<file path="config.mk">
export PLATFORM = asap7
export DESIGN_NAME = dmem_lsu_ctrl
export DESIGN_NICKNAME = d
export VERILOG_FILES = /design/src/rtl/dmem_lsu_ctrl.sv
export SDC_FILE = /design/constraint.sdc
export NUM_CORES = 1
export LEC_CHECK = 0
export BUFFER_PORTS_ARGS = -buffer_cell BUFx4_ASAP7_75t_R
export CAP_MARGIN = 20
export CORE_ASPECT_RATIO = 0.6
export CORE_MARGIN = 0.75
export CORE_UTILIZATION = 40
export CORNER = TC
export DETAILED_ROUTE_END_ITERATION = 8
export GPL_ROUTABILITY_DRIVEN = 1
export PLACE_DENSITY = 0.79
export SLEW_MARGIN = 20
export SYNTH_ARGS = -nofsm -noshare
export SYNTH_HDL_FRONTEND = slang
export SYNTH_SLANG_ARGS = --single-unit
</file>
<file path="constraint.sdc">
# times in ps, capacitances in fF
create_clock -name CLK -period 540 [get_ports CLK]
set_input_delay 81 -clock CLK [delete_from_list [all_inputs] [get_ports CLK]]
set_output_delay 81 -clock CLK [all_outputs]
set_load 0.5 [all_outputs]
</file>
<file path="src/rtl/dmem_lsu_ctrl.sv">
// dmem_lsu_ctrl: single-outstanding load/store sequencer for a word-wide data RAM.
// Sub-word stores use read-modify-write. Load data is right-aligned and sign- or
// zero-extended. Rejected accesses complete with resp_err and leave memory alone.
module dmem_lsu_ctrl #(
  parameter int MEM_DEPTH = 1024,
  parameter int ADDR_W    = 10
) (
  input  logic              CLK,
  input  logic              RST,
  input  logic              req_valid,
  output logic              req_ready,
  input  logic              req_we,
  input  logic [2:0]        req_funct3,
  input  logic [31:0]       req_addr,
  input  logic [31:0]       req_wdata,
  output logic              resp_valid,
  output logic              resp_err,
  output logic [31:0]       resp_rdata,
  output logic [ADDR_W-1:0] mem_addr,
  output logic              mem_re,
  input  logic [31:0]       mem_rdata,
  output logic              mem_we,
  output logic [31:0]       mem_wdata
);

  typedef enum logic [2:0] {
    S_IDLE, S_RD, S_LDRESP, S_RMW, S_WR, S_ERR
  } state_t;

  localparam logic [31:0] DEPTH_W = 32'(MEM_DEPTH);

  state_t            state_q, state_d;
  logic              accept;
  logic              f3_bad, misalign, out_of_range, req_err;
  logic [1:0]        lane_p0;
  logic [2:0]        f3_p0;
  logic              we_p0;
  logic [31:0]       wdata_p0;
  logic [ADDR_W-1:0] waddr_p0;

  // Right-align the addressed lane of a RAM word and extend it per funct3.
  function automatic logic [31:0] load_extract(input logic [31:0] w,
                                               input logic [1:0]  lane,
                                               input logic [2:0]  f3);
    logic signed [7:0]  b;
    logic signed [15:0] h;
    case (lane)
      2'd0:    b = w[7:0];
      2'd1:    b = w[15:8];
      2'd2:    b = w[23:16];
      default: b = w[31:24];
    endcase
    h = lane[1] ? w[31:16] : w[15:0];
    case (f3)
      3'b000:  return 32'(b);
      3'b100:  return {24'd0, b};
      3'b001:  return 32'(h);
      3'b101:  return {16'd0, h};
      default: return w;
    endcase
  endfunction

  // Replace the addressed byte (f3[0]=0) or half (f3[0]=1) of a RAM word.
  function automatic logic [31:0] store_merge(input logic [31:0] w,
                                              input logic [1:0]  lane,
                                              input logic [2:0]  f3,
                                              input logic [31:0] wd);
    logic [31:0] r;
    r = w;
    if (!f3[0]) begin
      case (lane)
        2'd0:    r[7:0]   = wd[7:0];
        2'd1:    r[15:8]  = wd[7:0];
        2'd2:    r[23:16] = wd[7:0];
        default: r[31:24] = wd[7:0];
      endcase
    end else if (lane[1]) begin
      r[31:16] = wd[15:0];
    end else begin
      r[15:0] = wd[15:0];
    end
    return r;
  endfunction

  // Request legality: funct3 encoding, alignment and RAM range.
  always_comb begin
    f3_bad = 1'b0;
    case (req_funct3)
      3'b011, 3'b110, 3'b111: f3_bad = 1'b1;
      3'b100, 3'b101:         f3_bad = req_we;
      default:                f3_bad = 1'b0;
    endcase
    misalign     = ((req_funct3[1:0] == 2'b01) && req_addr[0]) ||
                   ((req_funct3 == 3'b010) && (req_addr[1:0] != 2'b00));
    out_of_range = {2'b00, req_addr[31:2]} >= DEPTH_W;
    req_err      = f3_bad || misalign || out_of_range;
  end

  assign accept = req_valid && req_ready;

  // Stage p0: capture the accepted request for the rest of the transaction.
  always_ff @(posedge CLK) begin
    if (accept) begin
      lane_p0  <= req_addr[1:0];
      f3_p0    <= req_funct3;
      we_p0    <= req_we;
      wdata_p0 <= req_wdata;
    end
  end

  // Latched RAM word address; cleared by reset so mem_addr idles at 0.
  always_ff @(posedge CLK) begin
    if (RST) begin
      waddr_p0 <= '0;
    end else if (accept) begin
      waddr_p0 <= req_addr[ADDR_W+1:2];
    end
  end

  // State register.
  always_ff @(posedge CLK) begin
    if (RST) begin
      state_q <= S_IDLE;
    end else begin
      state_q <= state_d;
    end
  end

  // Next-state logic.
  always_comb begin
    state_d = S_IDLE;
    case (state_q)
      S_IDLE: begin
        if (!accept)                       state_d = S_IDLE;
        else if (req_err)                  state_d = S_ERR;
        else if (req_we && (req_funct3 == 3'b010)) state_d = S_WR;
        else                               state_d = S_RD;
      end
      S_RD:    state_d = we_p0 ? S_RMW : S_LDRESP;
      default: state_d = S_IDLE;
    endcase
  end

  // Moore outputs; every strobe and response is suppressed while RST is high.
  always_comb begin
    req_ready  = 1'b0;
    resp_valid = 1'b0;
    resp_err   = 1'b0;
    resp_rdata = '0;
    mem_re     = 1'b0;
    mem_we     = 1'b0;
    mem_wdata  = '0;
    mem_addr   = waddr_p0;
    if (!RST) begin
      case (state_q)
        S_IDLE: req_ready = 1'b1;
        S_RD:   mem_re = 1'b1;
        S_LDRESP: begin
          resp_valid = 1'b1;
          resp_rdata = load_extract(mem_rdata, lane_p0, f3_p0);
        end
        S_RMW: begin
          mem_we     = 1'b1;
          mem_wdata  = store_merge(mem_rdata, lane_p0, f3_p0, wdata_p0);
          resp_valid = 1'b1;
        end
        S_WR: begin
          mem_we     = 1'b1;
          mem_wdata  = wdata_p0;
          resp_valid = 1'b1;
        end
        S_ERR: begin
          resp_valid = 1'b1;
          resp_err   = 1'b1;
        end
        default: ;
      endcase
    end
  end

endmodule

</file>
# --- Word-level counts from Yosys, hierarchy flattened ---
# Index checks and enable logic that the tools add are counted.
totals:
  reg_bits: 51
  inputBits: 103
  word_cells: 70
  output_inout_bits: 79
op_classes:
  mux: 30
  order_cmp: 1
  eq_ne: 17
  reduce_logical: 16
op_table:
  columns: ["cell", "count"]
  rows:
  - ["two-way mux 32 bit", 4]
  - ["case mux 32 bit (4 select lines)", 1]
  - ["case mux 32 bit (2 select lines)", 1]
  - ["two-way mux 16 bit", 3]
  - ["two-way mux 8 bit", 4]
  - [">= comparator 30 x 11 -> 1 bit, second input constant", 1]
  - ["== test 3 bit, second input constant", 8]
  - ["case mux 8 bit (3 select lines)", 1]
  - ["== test 3 x 2 -> 1 bit, second input constant", 4]
  - ["two-way mux 1 bit", 11]
  - ["two-way mux 3 bit", 3]
  - ["== test 3 x 1 -> 1 bit, second input constant", 2]
  - ["logical NOT 3 bit", 2]
  - ["case mux 3 bit (2 select lines)", 1]
  - ["OR reduction 3 bit", 2]
  - ["== test 2 x 1 -> 1 bit, second input constant", 2]
  - ["logical AND 1 bit", 4]
  - ["OR reduction 2 bit", 2]
  - ["OR reduction 4 bit", 1]
  - ["logical OR 1 bit", 3]
  - ["== test 2 bit, second input constant", 1]
  - ["logical NOT 2 bit", 1]
  - ["case mux 1 bit (2 select lines)", 1]
  - ["nonzero test 2 bit", 1]

# --- Longest topological paths before layout ---
# Gate-level depths: netlist of the first run.
logic_depth:
  depth_word: 8
  mapped_depth: 8
  depth_no_buf: 5

# --- Worst setup path after synthesis of the first run ---
# OpenSTA, ideal clock, no wires.
synth_timing:
  kind: "register to output"
  from: "reg lane_p0[1]"
  to: "out resp_rdata[13]"
  t_required_ps: 459.0
  arrival_time_ps: 242.1
  path_buffers: 2
  slack_ps: 216.9
  stages_incl_launch_ff: 8
  path_cell_list: "DFFHQNx1 -> BUFx6f -> AND2x4 -> AO21x1 -> AO32x1 -> BUFx3 -> AO221x1 -> OA211x2"
synth_between:
  elab_chain_cells: 5
  elab_cells_between_ends: 8
  cone_classes: "2 x eq/ne; 5 x mux; 1 x reduce/logical"
synth_lines:
  columns: ["element", "line", "source"]
  rows:
  - ["start, declared", "35", "logic [1:0] lane_p0;"]
  - ["start signal, assigned", "104", "lane_p0 <= req_addr[1:0];"]
  - ["== test 2 bit (tied with other cells)", "47", "case (lane)"]
  - ["case mux 8 bit (3 select lines)", "47", null]
  - ["case mux 32 bit (4 select lines) (*)", "54", "case (f3)"]
  - ["two-way mux 32 bit (*)", "155", "case (state_q)"]
  - ["two-way mux 32 bit (*)", "154", "if (!RST) begin"]
  - ["end, declared", "18", "output logic [31:0] resp_rdata,"]
# Every way passes the cells marked *; elsewhere a longest branch is shown, timed or not.

# --- Worst setup path in the final report of the first run ---
layout_timing:
  from: "reg f3_p0[0]"
  to: "out mem_wdata[25]"
layout_between:
  elab_chain_cells: 3
layout_lines:
  columns: ["element", "line", "source"]
  rows:
  - ["start, declared", "36", "logic [2:0] f3_p0;"]
  - ["start signal, assigned", "105", "f3_p0 <= req_funct3;"]
  - ["two-way mux 32 bit", "70", "if (!f3[0]) begin"]
  - ["case mux 32 bit (2 select lines)", "155", null]
  - ["two-way mux 32 bit", "154", null]
  - ["end, declared", "23", "output logic [31:0] mem_wdata"]
# Every way passes these cells.

==> impl_metrics.tcl, run 1 <==
set metrics [dict create \
    rsz0062_at_grt "no" \
    hp-class "input pin to flip-flop" \
    grt_pass1_wl_microns 2784 \
    cts.sinks 51 \
    wl_per_cell_microns 2.464 \
    track_usage 0.1145 \
    dr.pass1.iters 6 \
    drtIter0Drc 193 \
    path_class "flip-flop to output pin" \
    r2r_slack_ps 215 \
    start_util 0.4126 \
    cts_resized 0 \
    die-area_sq_um 189.4 \
    synth_area_leaders "DFFHQNx1, AO21x1, OA211x2" \
    numCtsBuffers 5 \
    utilization 0.5398 \
    final_common_cell "BUFx4" \
    coreArea_sq_um 144.8 \
    slowest_stage "DFFHQNx1" \
    area_growth_pct 30.83 \
    nFillCells 777 \
    viasPerCell 7.715 \
    finalHoldViolCount 0 \
    outcome "complete, no violations" \
    gp_congestion 0.5835 \
    setup_viol 0 \
    slowest_delay_ps 112 \
    fin_crit_ps 515.5 \
    final.setup_skew_ps 4.158 \
    cp_cell_sequence "INVx1, OA211x2, OR3x1, AOI21x1, BUFx4" \
    overflow 0 \
    grt_max_degree 53 \
    cts_setup_buffers 0 \
    drv_slew 0 \
    cp_max_fo 26 \
    synthCells 529 \
    tns_ps 0 \
    pwr_density_cell_nw_per_um2 5375 \
    clk_latency_ps 60 \
    crit_arrival_ps 435 \
    hold_buffers 0 \
    maxCapViolCount 0 \
    syn_avg_cell_area_sq_um 0.1129 \
    ios 182 \
    place_hpwl_microns 1461 \
    io_buffers 181 \
    grt_pass1_vias 5240 \
    cts_max_path_buffers 2 \
    die_w_microns 17.27 \
    htree_levels 2 \
    fmax_ghz 1.940 \
    die_h_microns 10.96 \
    yosysWarningCount 1 \
    cts_root_buffer "BUFx4" \
    period_share 0.9547 \
    final_nets 778 \
    max-slew-margin-rel 0.4200 \
    endpoint_kind "output pin" \
    leakagePower_nw 81.14 \
    placementRows 34 \
    clkTransAtPathRegs_ps 32 \
    cts_tree "done" \
    synth_top_area_frac 0.2490 \
    routed_wl_microns 1833 \
    peakVddDrop_mv 1.960 \
    cp_num_buf_inv 2 \
    ys_ff_latch 51 \
    worst_pin_slew_ps 185.6 \
    yosysSeqAreaShare 0.2490 \
    drc 0 \
    required_ps 459 \
    vias 5740 \
    final_cell_mix "BUFx4, AO21x1, DFFHQNx1, OA211x2, AND2x2" \
    critPathLaunchType "flip-flop" \
    synthesis.nets 632 \
    detail-route-antenna-nets 0 \
    n_antenna_cell 0 \
    synth_area_sq_um 59.72 \
    ys_types 27 \
    drive_above_1_share 0.5340 \
    crit_family "buffers and inverters" \
    yosys.area.top_type "DFFHQNx1" \
]
## area by class of cell
class | count | area, sq um | area share
inverters | 28 | 1.254 | 0.01605
repair buffers | 189 | 19.23 | 0.2461
well taps | 68 | 1.983 | 0.02538
flip-flops and latches | 51 | 14.87 | 0.1903
clock buffers | 7 | 1.021 | 0.01306
clock inverters | 1 | 0.1166 | 0.001493
multi-input cells | 400 | 39.66 | 0.5076
## final timing paths
path	cells after the start	to	start
min reg2reg	2	we_p0$_DFFE_PP_	we_p0$_DFFE_PP_
max reg2reg	4	mem_addr[8]$_SDFFE_PP0P_	state_q[2]$_SDFF_PP0_
max	5	mem_wdata[25]	f3_p0[0]$_DFFE_PP_
min	2	wdata_p0[19]$_DFFE_PP_	req_wdata[19]
## cell families (layout without fill, tap and decap cells)
family | Yosys count | in the layout | share of synthesized area
compound gates | 210 | 210 | 0.3779
buf+inv | 78 | 225 | 0.08691
simple gates | 189 | 189 | 0.2834
flops | 51 | 51 | 0.2490
xor+xnor | 1 | 1 | 0.002686
## state kept, by name, summed over array words and instances (netlist names)
signal and cells:
wdata_p0 32, mem_addr 10, f3_p0 3, state_q 3, lane_p0 2, we_p0 1
## synth_stat cells
library cell,n
OR2x2,33
INVx1,26
OAI21x1,9
OR3x1,20
AND2x2,39
OR4x1,4
OA21x2,33
NAND2x1,37
AO32x1,2
DFFHQNx1,51
AND2x4,2
BUFx4f,2
BUFx6f,2
NOR2x1,25
XOR2x2,1
BUFx3,4
AO221x1,9
AO22x1,9
BUFx2,42
INVx2,2
AOI21x1,25
AND4x1,7
OA22x2,6
OR5x1,4
AND3x1,18
AO21x1,69
OA211x2,48
## where the power goes
part           switching [W]  internal, W  leakage, nW
registers          0.0000231     0.000140         11.6
clock network      0.0000399    0.0000385         1.53
logic              0.0000809    0.0000971         68.0
## routing by layer
layer | part of all wire | routed length (microns) | up-vias | global-route usage
M7 | 0 | 0 | - | 0
M6 | 0.0022 | 4 | 0 | 0.002681
M5 | 0.038 | 69 | 6 | 0.02812
M4 | 0.18 | 322 | 93 | 0.05740
M3 | 0.38 | 691 | 541 | 0.1756
M2 | 0.41 | 745 | 2933 | 0.3028
M1 | - | - | 2167 | -
## metrics by stage
step / worst slack [ps] / instances / instance area, sq um / hold WS (ps) / power [W]
finish: 24.45 / 744 / 78.13 / 43.69 / 0.0004200
global route: 12.55 / 744 / 78.13 / 41.50 / 0.0004317
CTS: 35.56 / 744 / 78.13 / 44.34 / 0.0004183
detailed placement: 104.8 / 736 / 77.00 / 66.28 / 0.0003439
global placement: 112.9 / 736 / 77.00 / 65.89 / 0.0003425
floorplan: 216.9 / 529 / 59.72 / 63.81 / 0.0003025
No activity file was read; power rests on OpenSTA's default activity.
==> inputs of run 2 (changes only) <==
- SETUP_SLACK_MARGIN: unset -> 30.0
==> run 2 against run 1 <==
- sequential share of layout area hardly changed
- register-to-register slack is essentially flat
- hold slack hardly changed
- critical path depth increased by 2
- critical endpoint is now mem_wdata[3]
- non-clock buffer count did not move
- count of clock-buffer cells in the layout did not move
- wire length is essentially flat
- clock power hardly changed
- cell count unchanged
- global-route usage is the same
- largest power group unchanged
- largest cell class unchanged
- maximum frequency grew 4.7%
- utilization barely moved
==> impl_metrics.tcl, run 2 (same netlist as run 1, synthesis figures left out) <==
set metrics [dict create \
    outcome "complete, no violations" \
    path_class "flip-flop to output pin" \
    whs_endpoint "wdata_p0[19]$_DFFE_PP_" \
    numCtsBuffers 5 \
    cts_max_path_buffers 2 \
    worst_pin_slew_ps 186.5 \
    die-area_sq_um 189.4 \
    rsz0062_at_grt "no" \
    grt_max_degree 53 \
    routed_wl_microns 1832 \
    r2r_slack_ps 216 \
    n_antenna_cell 0 \
    reg2reg_to "mem_addr[8]$_SDFFE_PP0P_" \
    gp_congestion 0.5835 \
    placementRows 34 \
    grt_pass1_vias 5240 \
    dr.pass1.iters 6 \
    dp.cells 736 \
    maxCapViolCount 0 \
    largest_reg_flops 32 \
    slowest_stage "DFFHQNx1" \
    drc 0 \
    io_buffers 181 \
    final.setup_skew_ps 4.241 \
    tns_ps 0 \
    utilization 0.5399 \
    start_util 0.4126 \
    critPathLaunchType "flip-flop" \
    hold_depth 2 \
    detail-route-antenna-nets 0 \
    hold_buffers 0 \
    dpl_cell_area_sq_um 77.00 \
    clkTransAtPathRegs_ps 32 \
    power_w 0.0004198 \
    grt_pass1_wl_microns 2784 \
    clk_latency_ps 60 \
    finalHoldViolCount 0 \
    cp_cell_sequence "INVx2, BUFx3, AO21x1, AND4x1, AO22x1, AND2x2, BUFx4" \
    final_cell_mix "BUFx4, AO21x1, DFFHQNx1, OA211x2, AND2x2" \
    overflow 0 \
    largest-register "wdata_p0" \
    track_usage 0.1145 \
    die_h_microns 10.96 \
    required_ps 459 \
    drive_above_1_share 0.5355 \
    fin_crit_ps 492.4 \
    period_share 0.9118 \
    setup_viol 0 \
    vias 5784 \
    cts_root_buffer "BUFx4" \
    wl_per_cell_microns 2.462 \
    final_area_sq_um 78.15 \
    r2r_cells 4 \
    coreArea_sq_um 144.8 \
    hp-class "input pin to flip-flop" \
    die_w_microns 17.27 \
    cp_max_fo 33 \
    crit_arrival_ps 411 \
    fmax_ghz 2.031 \
    drtIter0Drc 188 \
    slowest_delay_ps 92 \
    cts_tree "done" \
    endpoint_kind "output pin" \
    area_growth_pct 30.86 \
    ios 182 \
    place_hpwl_microns 1461 \
    cts.sinks 51 \
    viasPerCell 7.774 \
    drv_slew 0 \
    hold_start "req_wdata[19]" \
    leakagePower_nw 81.17 \
    instances_no_fill 744 \
    max-slew-margin-rel 0.4171 \
    htree_levels 2 \
    final_common_cell "BUFx4" \
    final_nets 778 \
    rr_startpoint "state_q[2]$_SDFF_PP0_" \
    peakVddDrop_mv 1.954 \
    pwr_density_cell_nw_per_um2 5372 \
]
[run 2: power breakdown]
group          internal [W]  switching, W  leakage, nW
clock network     0.0000385     0.0000398         1.53
logic             0.0000970     0.0000810         68.0
registers          0.000140     0.0000231         11.6
total              0.000276      0.000144         81.2
[run 2: metal layers]
layer | up-vias | wire, microns | part of all wire | global-route usage
M3 | 550 | 691 | 0.38 | 0.1756
M6 | 0 | 3 | 0.0016 | 0.002681
M1 | 2167 | - | - | -
M5 | 4 | 69 | 0.038 | 0.02812
M2 | 2970 | 748 | 0.41 | 0.3028
M4 | 93 | 318 | 0.17 | 0.05740
M7 | - | 0 | 0 | 0
[run 2: layout make-up]
cell class                 instances  area, sq um
tap                               68        1.983
clock buffer                       7        1.021
inverter                          28        1.268
sequential                        51        14.87
timing repair buffer             189        19.23
clock inverter                     1       0.1166
fill                             779        66.60
multi-input combinational        400        39.66
[run 2: through the flow]
step / hold WS (ps) / worst slack (ps)
finish: 43.74 / 47.64
global route: 41.50 / 34.64
CTS: 44.34 / 35.56
detailed placement: 66.28 / 104.8
global placement: 65.89 / 112.9
floorplan: 63.81 / 216.9
[run 2: how the worst max path moves through the flow]
stage	to	slack, ps	start	cells past startpoint
6_report	mem_wdata[3]	48	lane_p0[1]$_DFFE_PP_	7
5_1_grt	mem_wdata[3]	35	state_q[1]$_SDFF_PP0_	6
4_1_cts	mem_wdata[25]	36	f3_p0[0]$_DFFE_PP_	5
3_5_place_dp	mem_wdata[25]	105	f3_p0[0]$_DFFE_PP_	5
3_3_place_gp	mem_wdata[13]	113	f3_p0[0]$_DFFE_PP_	5
2_1_floorplan	resp_rdata[13]	217	lane_p0[1]$_DFFE_PP_	7
[run 2: critical path: cells and delay by family (launching register included)]
family | cells | cell delay, ps
compound gates | 2 | 68
buf+inv | 3 | 116
flops | 1 | 92
simple gates | 2 | 73
[run 2: repair_timing]
item | in CTS | in global routing
setup buffers | 0 | 0
resized for setup | 0 | 1
endpoints found under the setup margin | 0 | 16
==> inputs of run 3 (changes only) <==
- CELL_PAD_IN_SITES_DETAIL_PLACEMENT: unset -> 2
- CELL_PAD_IN_SITES_GLOBAL_PLACEMENT: unset -> 2
- CORE_UTILIZATION: 40 -> 32
- PLACE_DENSITY: 0.79 -> 0.95
==> run 3 against run 2 <==
- sequential share of layout area barely moved
- worst setup slack improved by 5.8 ps
- global-route usage fell by 0.59 points
- largest power group unchanged
- register-to-register slack got worse by 18 ps
- wire length rose by 16%
- first-iteration DRC count fell by 11%
- clock skew fell by 0.80 ps
- clock power fell by 12%
- sequential power barely moved
- total power fell by 1.4%
==> impl_metrics.tcl, run 3 (same netlist as run 1, synthesis figures left out) <==
set metrics [dict create \
    track_usage 0.1087 \
    drv_slew 0 \
    maxCapViolCount 0 \
    routed_wl_microns 2116 \
    cts_tree "done" \
    utilization 0.4337 \
    leakagePower_nw 80.70 \
    cts_root_buffer "BUFx4" \
    largest_reg_flops 32 \
    largest-register "wdata_p0" \
    layout.area.seq_sq_um 14.89 \
    max-slew-margin-rel 0.3168 \
    r2r_slack_ps 197 \
    viasPerCell 7.735 \
    drc 0 \
    n_antenna_cell 0 \
    finalHoldViolCount 0 \
    reg2reg_to "mem_addr[4]$_SDFFE_PP0P_" \
    pwr_density_cell_nw_per_um2 5285 \
    place_hpwl_microns 1693 \
    final_cell_mix "BUFx4, AO21x1, DFFHQNx1, OA211x2, AND2x2" \
    gp_congestion 0.5701 \
    clkTransAtPathRegs_ps 33 \
    cts.sinks 51 \
    fin_crit_ps 486.6 \
    grt_max_degree 53 \
    final_common_cell "BUFx4" \
    r2r_cells 4 \
    start_util 0.3306 \
    required_ps 459 \
    peakVddDrop_mv 1.406 \
    io_buffers 181 \
    dr.pass1.iters 4 \
    rr_startpoint "state_q[2]$_SDFF_PP0_" \
    numCtsBuffers 5 \
    tns_ps 0 \
    cp_max_fo 26 \
    final.setup_skew_ps 3.438 \
    wl_per_cell_microns 2.814 \
    critPathLaunchType "flip-flop" \
    drive_above_1_share 0.5370 \
    vias 5817 \
    crit_arrival_ps 406 \
    die_h_microns 12.08 \
    overflow 0 \
    whs_endpoint "wdata_p0[27]$_DFFE_PP_" \
    placementRows 38 \
    die-area_sq_um 231.2 \
    period_share 0.9011 \
    clk_latency_ps 61 \
    fmax_ghz 2.055 \
    cts_max_path_buffers 2 \
    path_class "flip-flop to output pin" \
    hold_depth 2 \
    hold_start "req_wdata[27]" \
    hp-class "input pin to flip-flop" \
    nFillCells 1198 \
    die_w_microns 19.14 \
    htree_levels 2 \
    detail-route-antenna-nets 0 \
    drtIter0Drc 167 \
    grt_pass1_vias 5647 \
    grt_pass1_wl_microns 3150 \
    outcome "complete, no violations" \
    ios 182 \
    coreArea_sq_um 180.6 \
    hold_ws_ps 42.12 \
    worst_pin_slew_ps 218.6 \
    crit_start "f3_p0[0]$_DFFE_PP_" \
    setup_viol 0 \
    hold_buffers 0 \
    final_nets 778 \
    multi_input_area_sq_um 39.66 \
    endpoint_kind "output pin" \
    rsz0062_at_grt "no" \
    area_growth_pct 31.18 \
]
-- run 3: changes by cell type in the layout (fill, tap and decap cells not counted), sizes merged --
cell / previous run / this run
BUF: 196 / 195
CKINVDC: 0 / 1
-- run 3: what timing repair did --
action,4_1_cts,5_1_grt
setup buffers,0,0
pin swaps,0,0
gates cloned,0,0
setup endpoints to repair,16,14
gates resized for setup,1,1
-- run 3: how the worst max path moves through the flow --
stage,endpoint,slack (ps),depth (start not counted)
global placement,resp_rdata[3],105,6
floorplan,resp_rdata[13],217,7
global route,mem_wdata[13],39,5
CTS,resp_rdata[9],32,6
detailed placement,mem_wdata[13],97,5
finish,mem_wdata[13],53,5
-- run 3: cell type report --
cell class,count,area share
tap,76,0.02829
timing repair buffer,189,0.2447
multi-input combinational,400,0.5062
inverter,28,0.01619
clock inverter,2,0.005397
sequential,51,0.1900
clock buffer,6,0.009120
-- run 3: per-layer routing --
metal | share of wire | track usage | wire length, microns | vias up
M6 | 0 | 0 | 0 | 0
M1 | - | - | - | 2167
M4 | 0.14 | 0.04664 | 299 | 93
M7 | 0 | 0 | 0 | -
M5 | 0.037 | 0.02783 | 78 | 0
M2 | 0.41 | 0.2713 | 863 | 3101
M3 | 0.41 | 0.1891 | 874 | 456
-- run 3: per-stage QoR --
stage / power [W] / area, sq um / setup WS, ps / instances
floorplan: 0.0003025 / 59.72 / 216.9 / 529
global placement: 0.0003431 / 77.17 / 104.9 / 744
detailed placement: 0.0003475 / 77.17 / 96.56 / 744
CTS: 0.0004136 / 78.32 / 32.31 / 752
global route: 0.0004275 / 78.34 / 39.07 / 752
finish: 0.0004140 / 78.34 / 53.40 / 752
-- run 3: critical path, stage by stage (launching register included) --
cell      delay [ps]
DFFHQNx1         118
INVx2             66
OA211x2           69
OR3x1             33
AOI21x1           14
BUFx4             30
-- run 3: power by group --
| part | internal, W | switching [W] | leakage (nW) |
|---|---|---|---|
| clock network | 0.0000273 | 0.0000418 | 1.17 |
| registers | 0.000141 | 0.0000248 | 11.7 |
| logic | 0.0000968 | 0.0000826 | 67.8 |
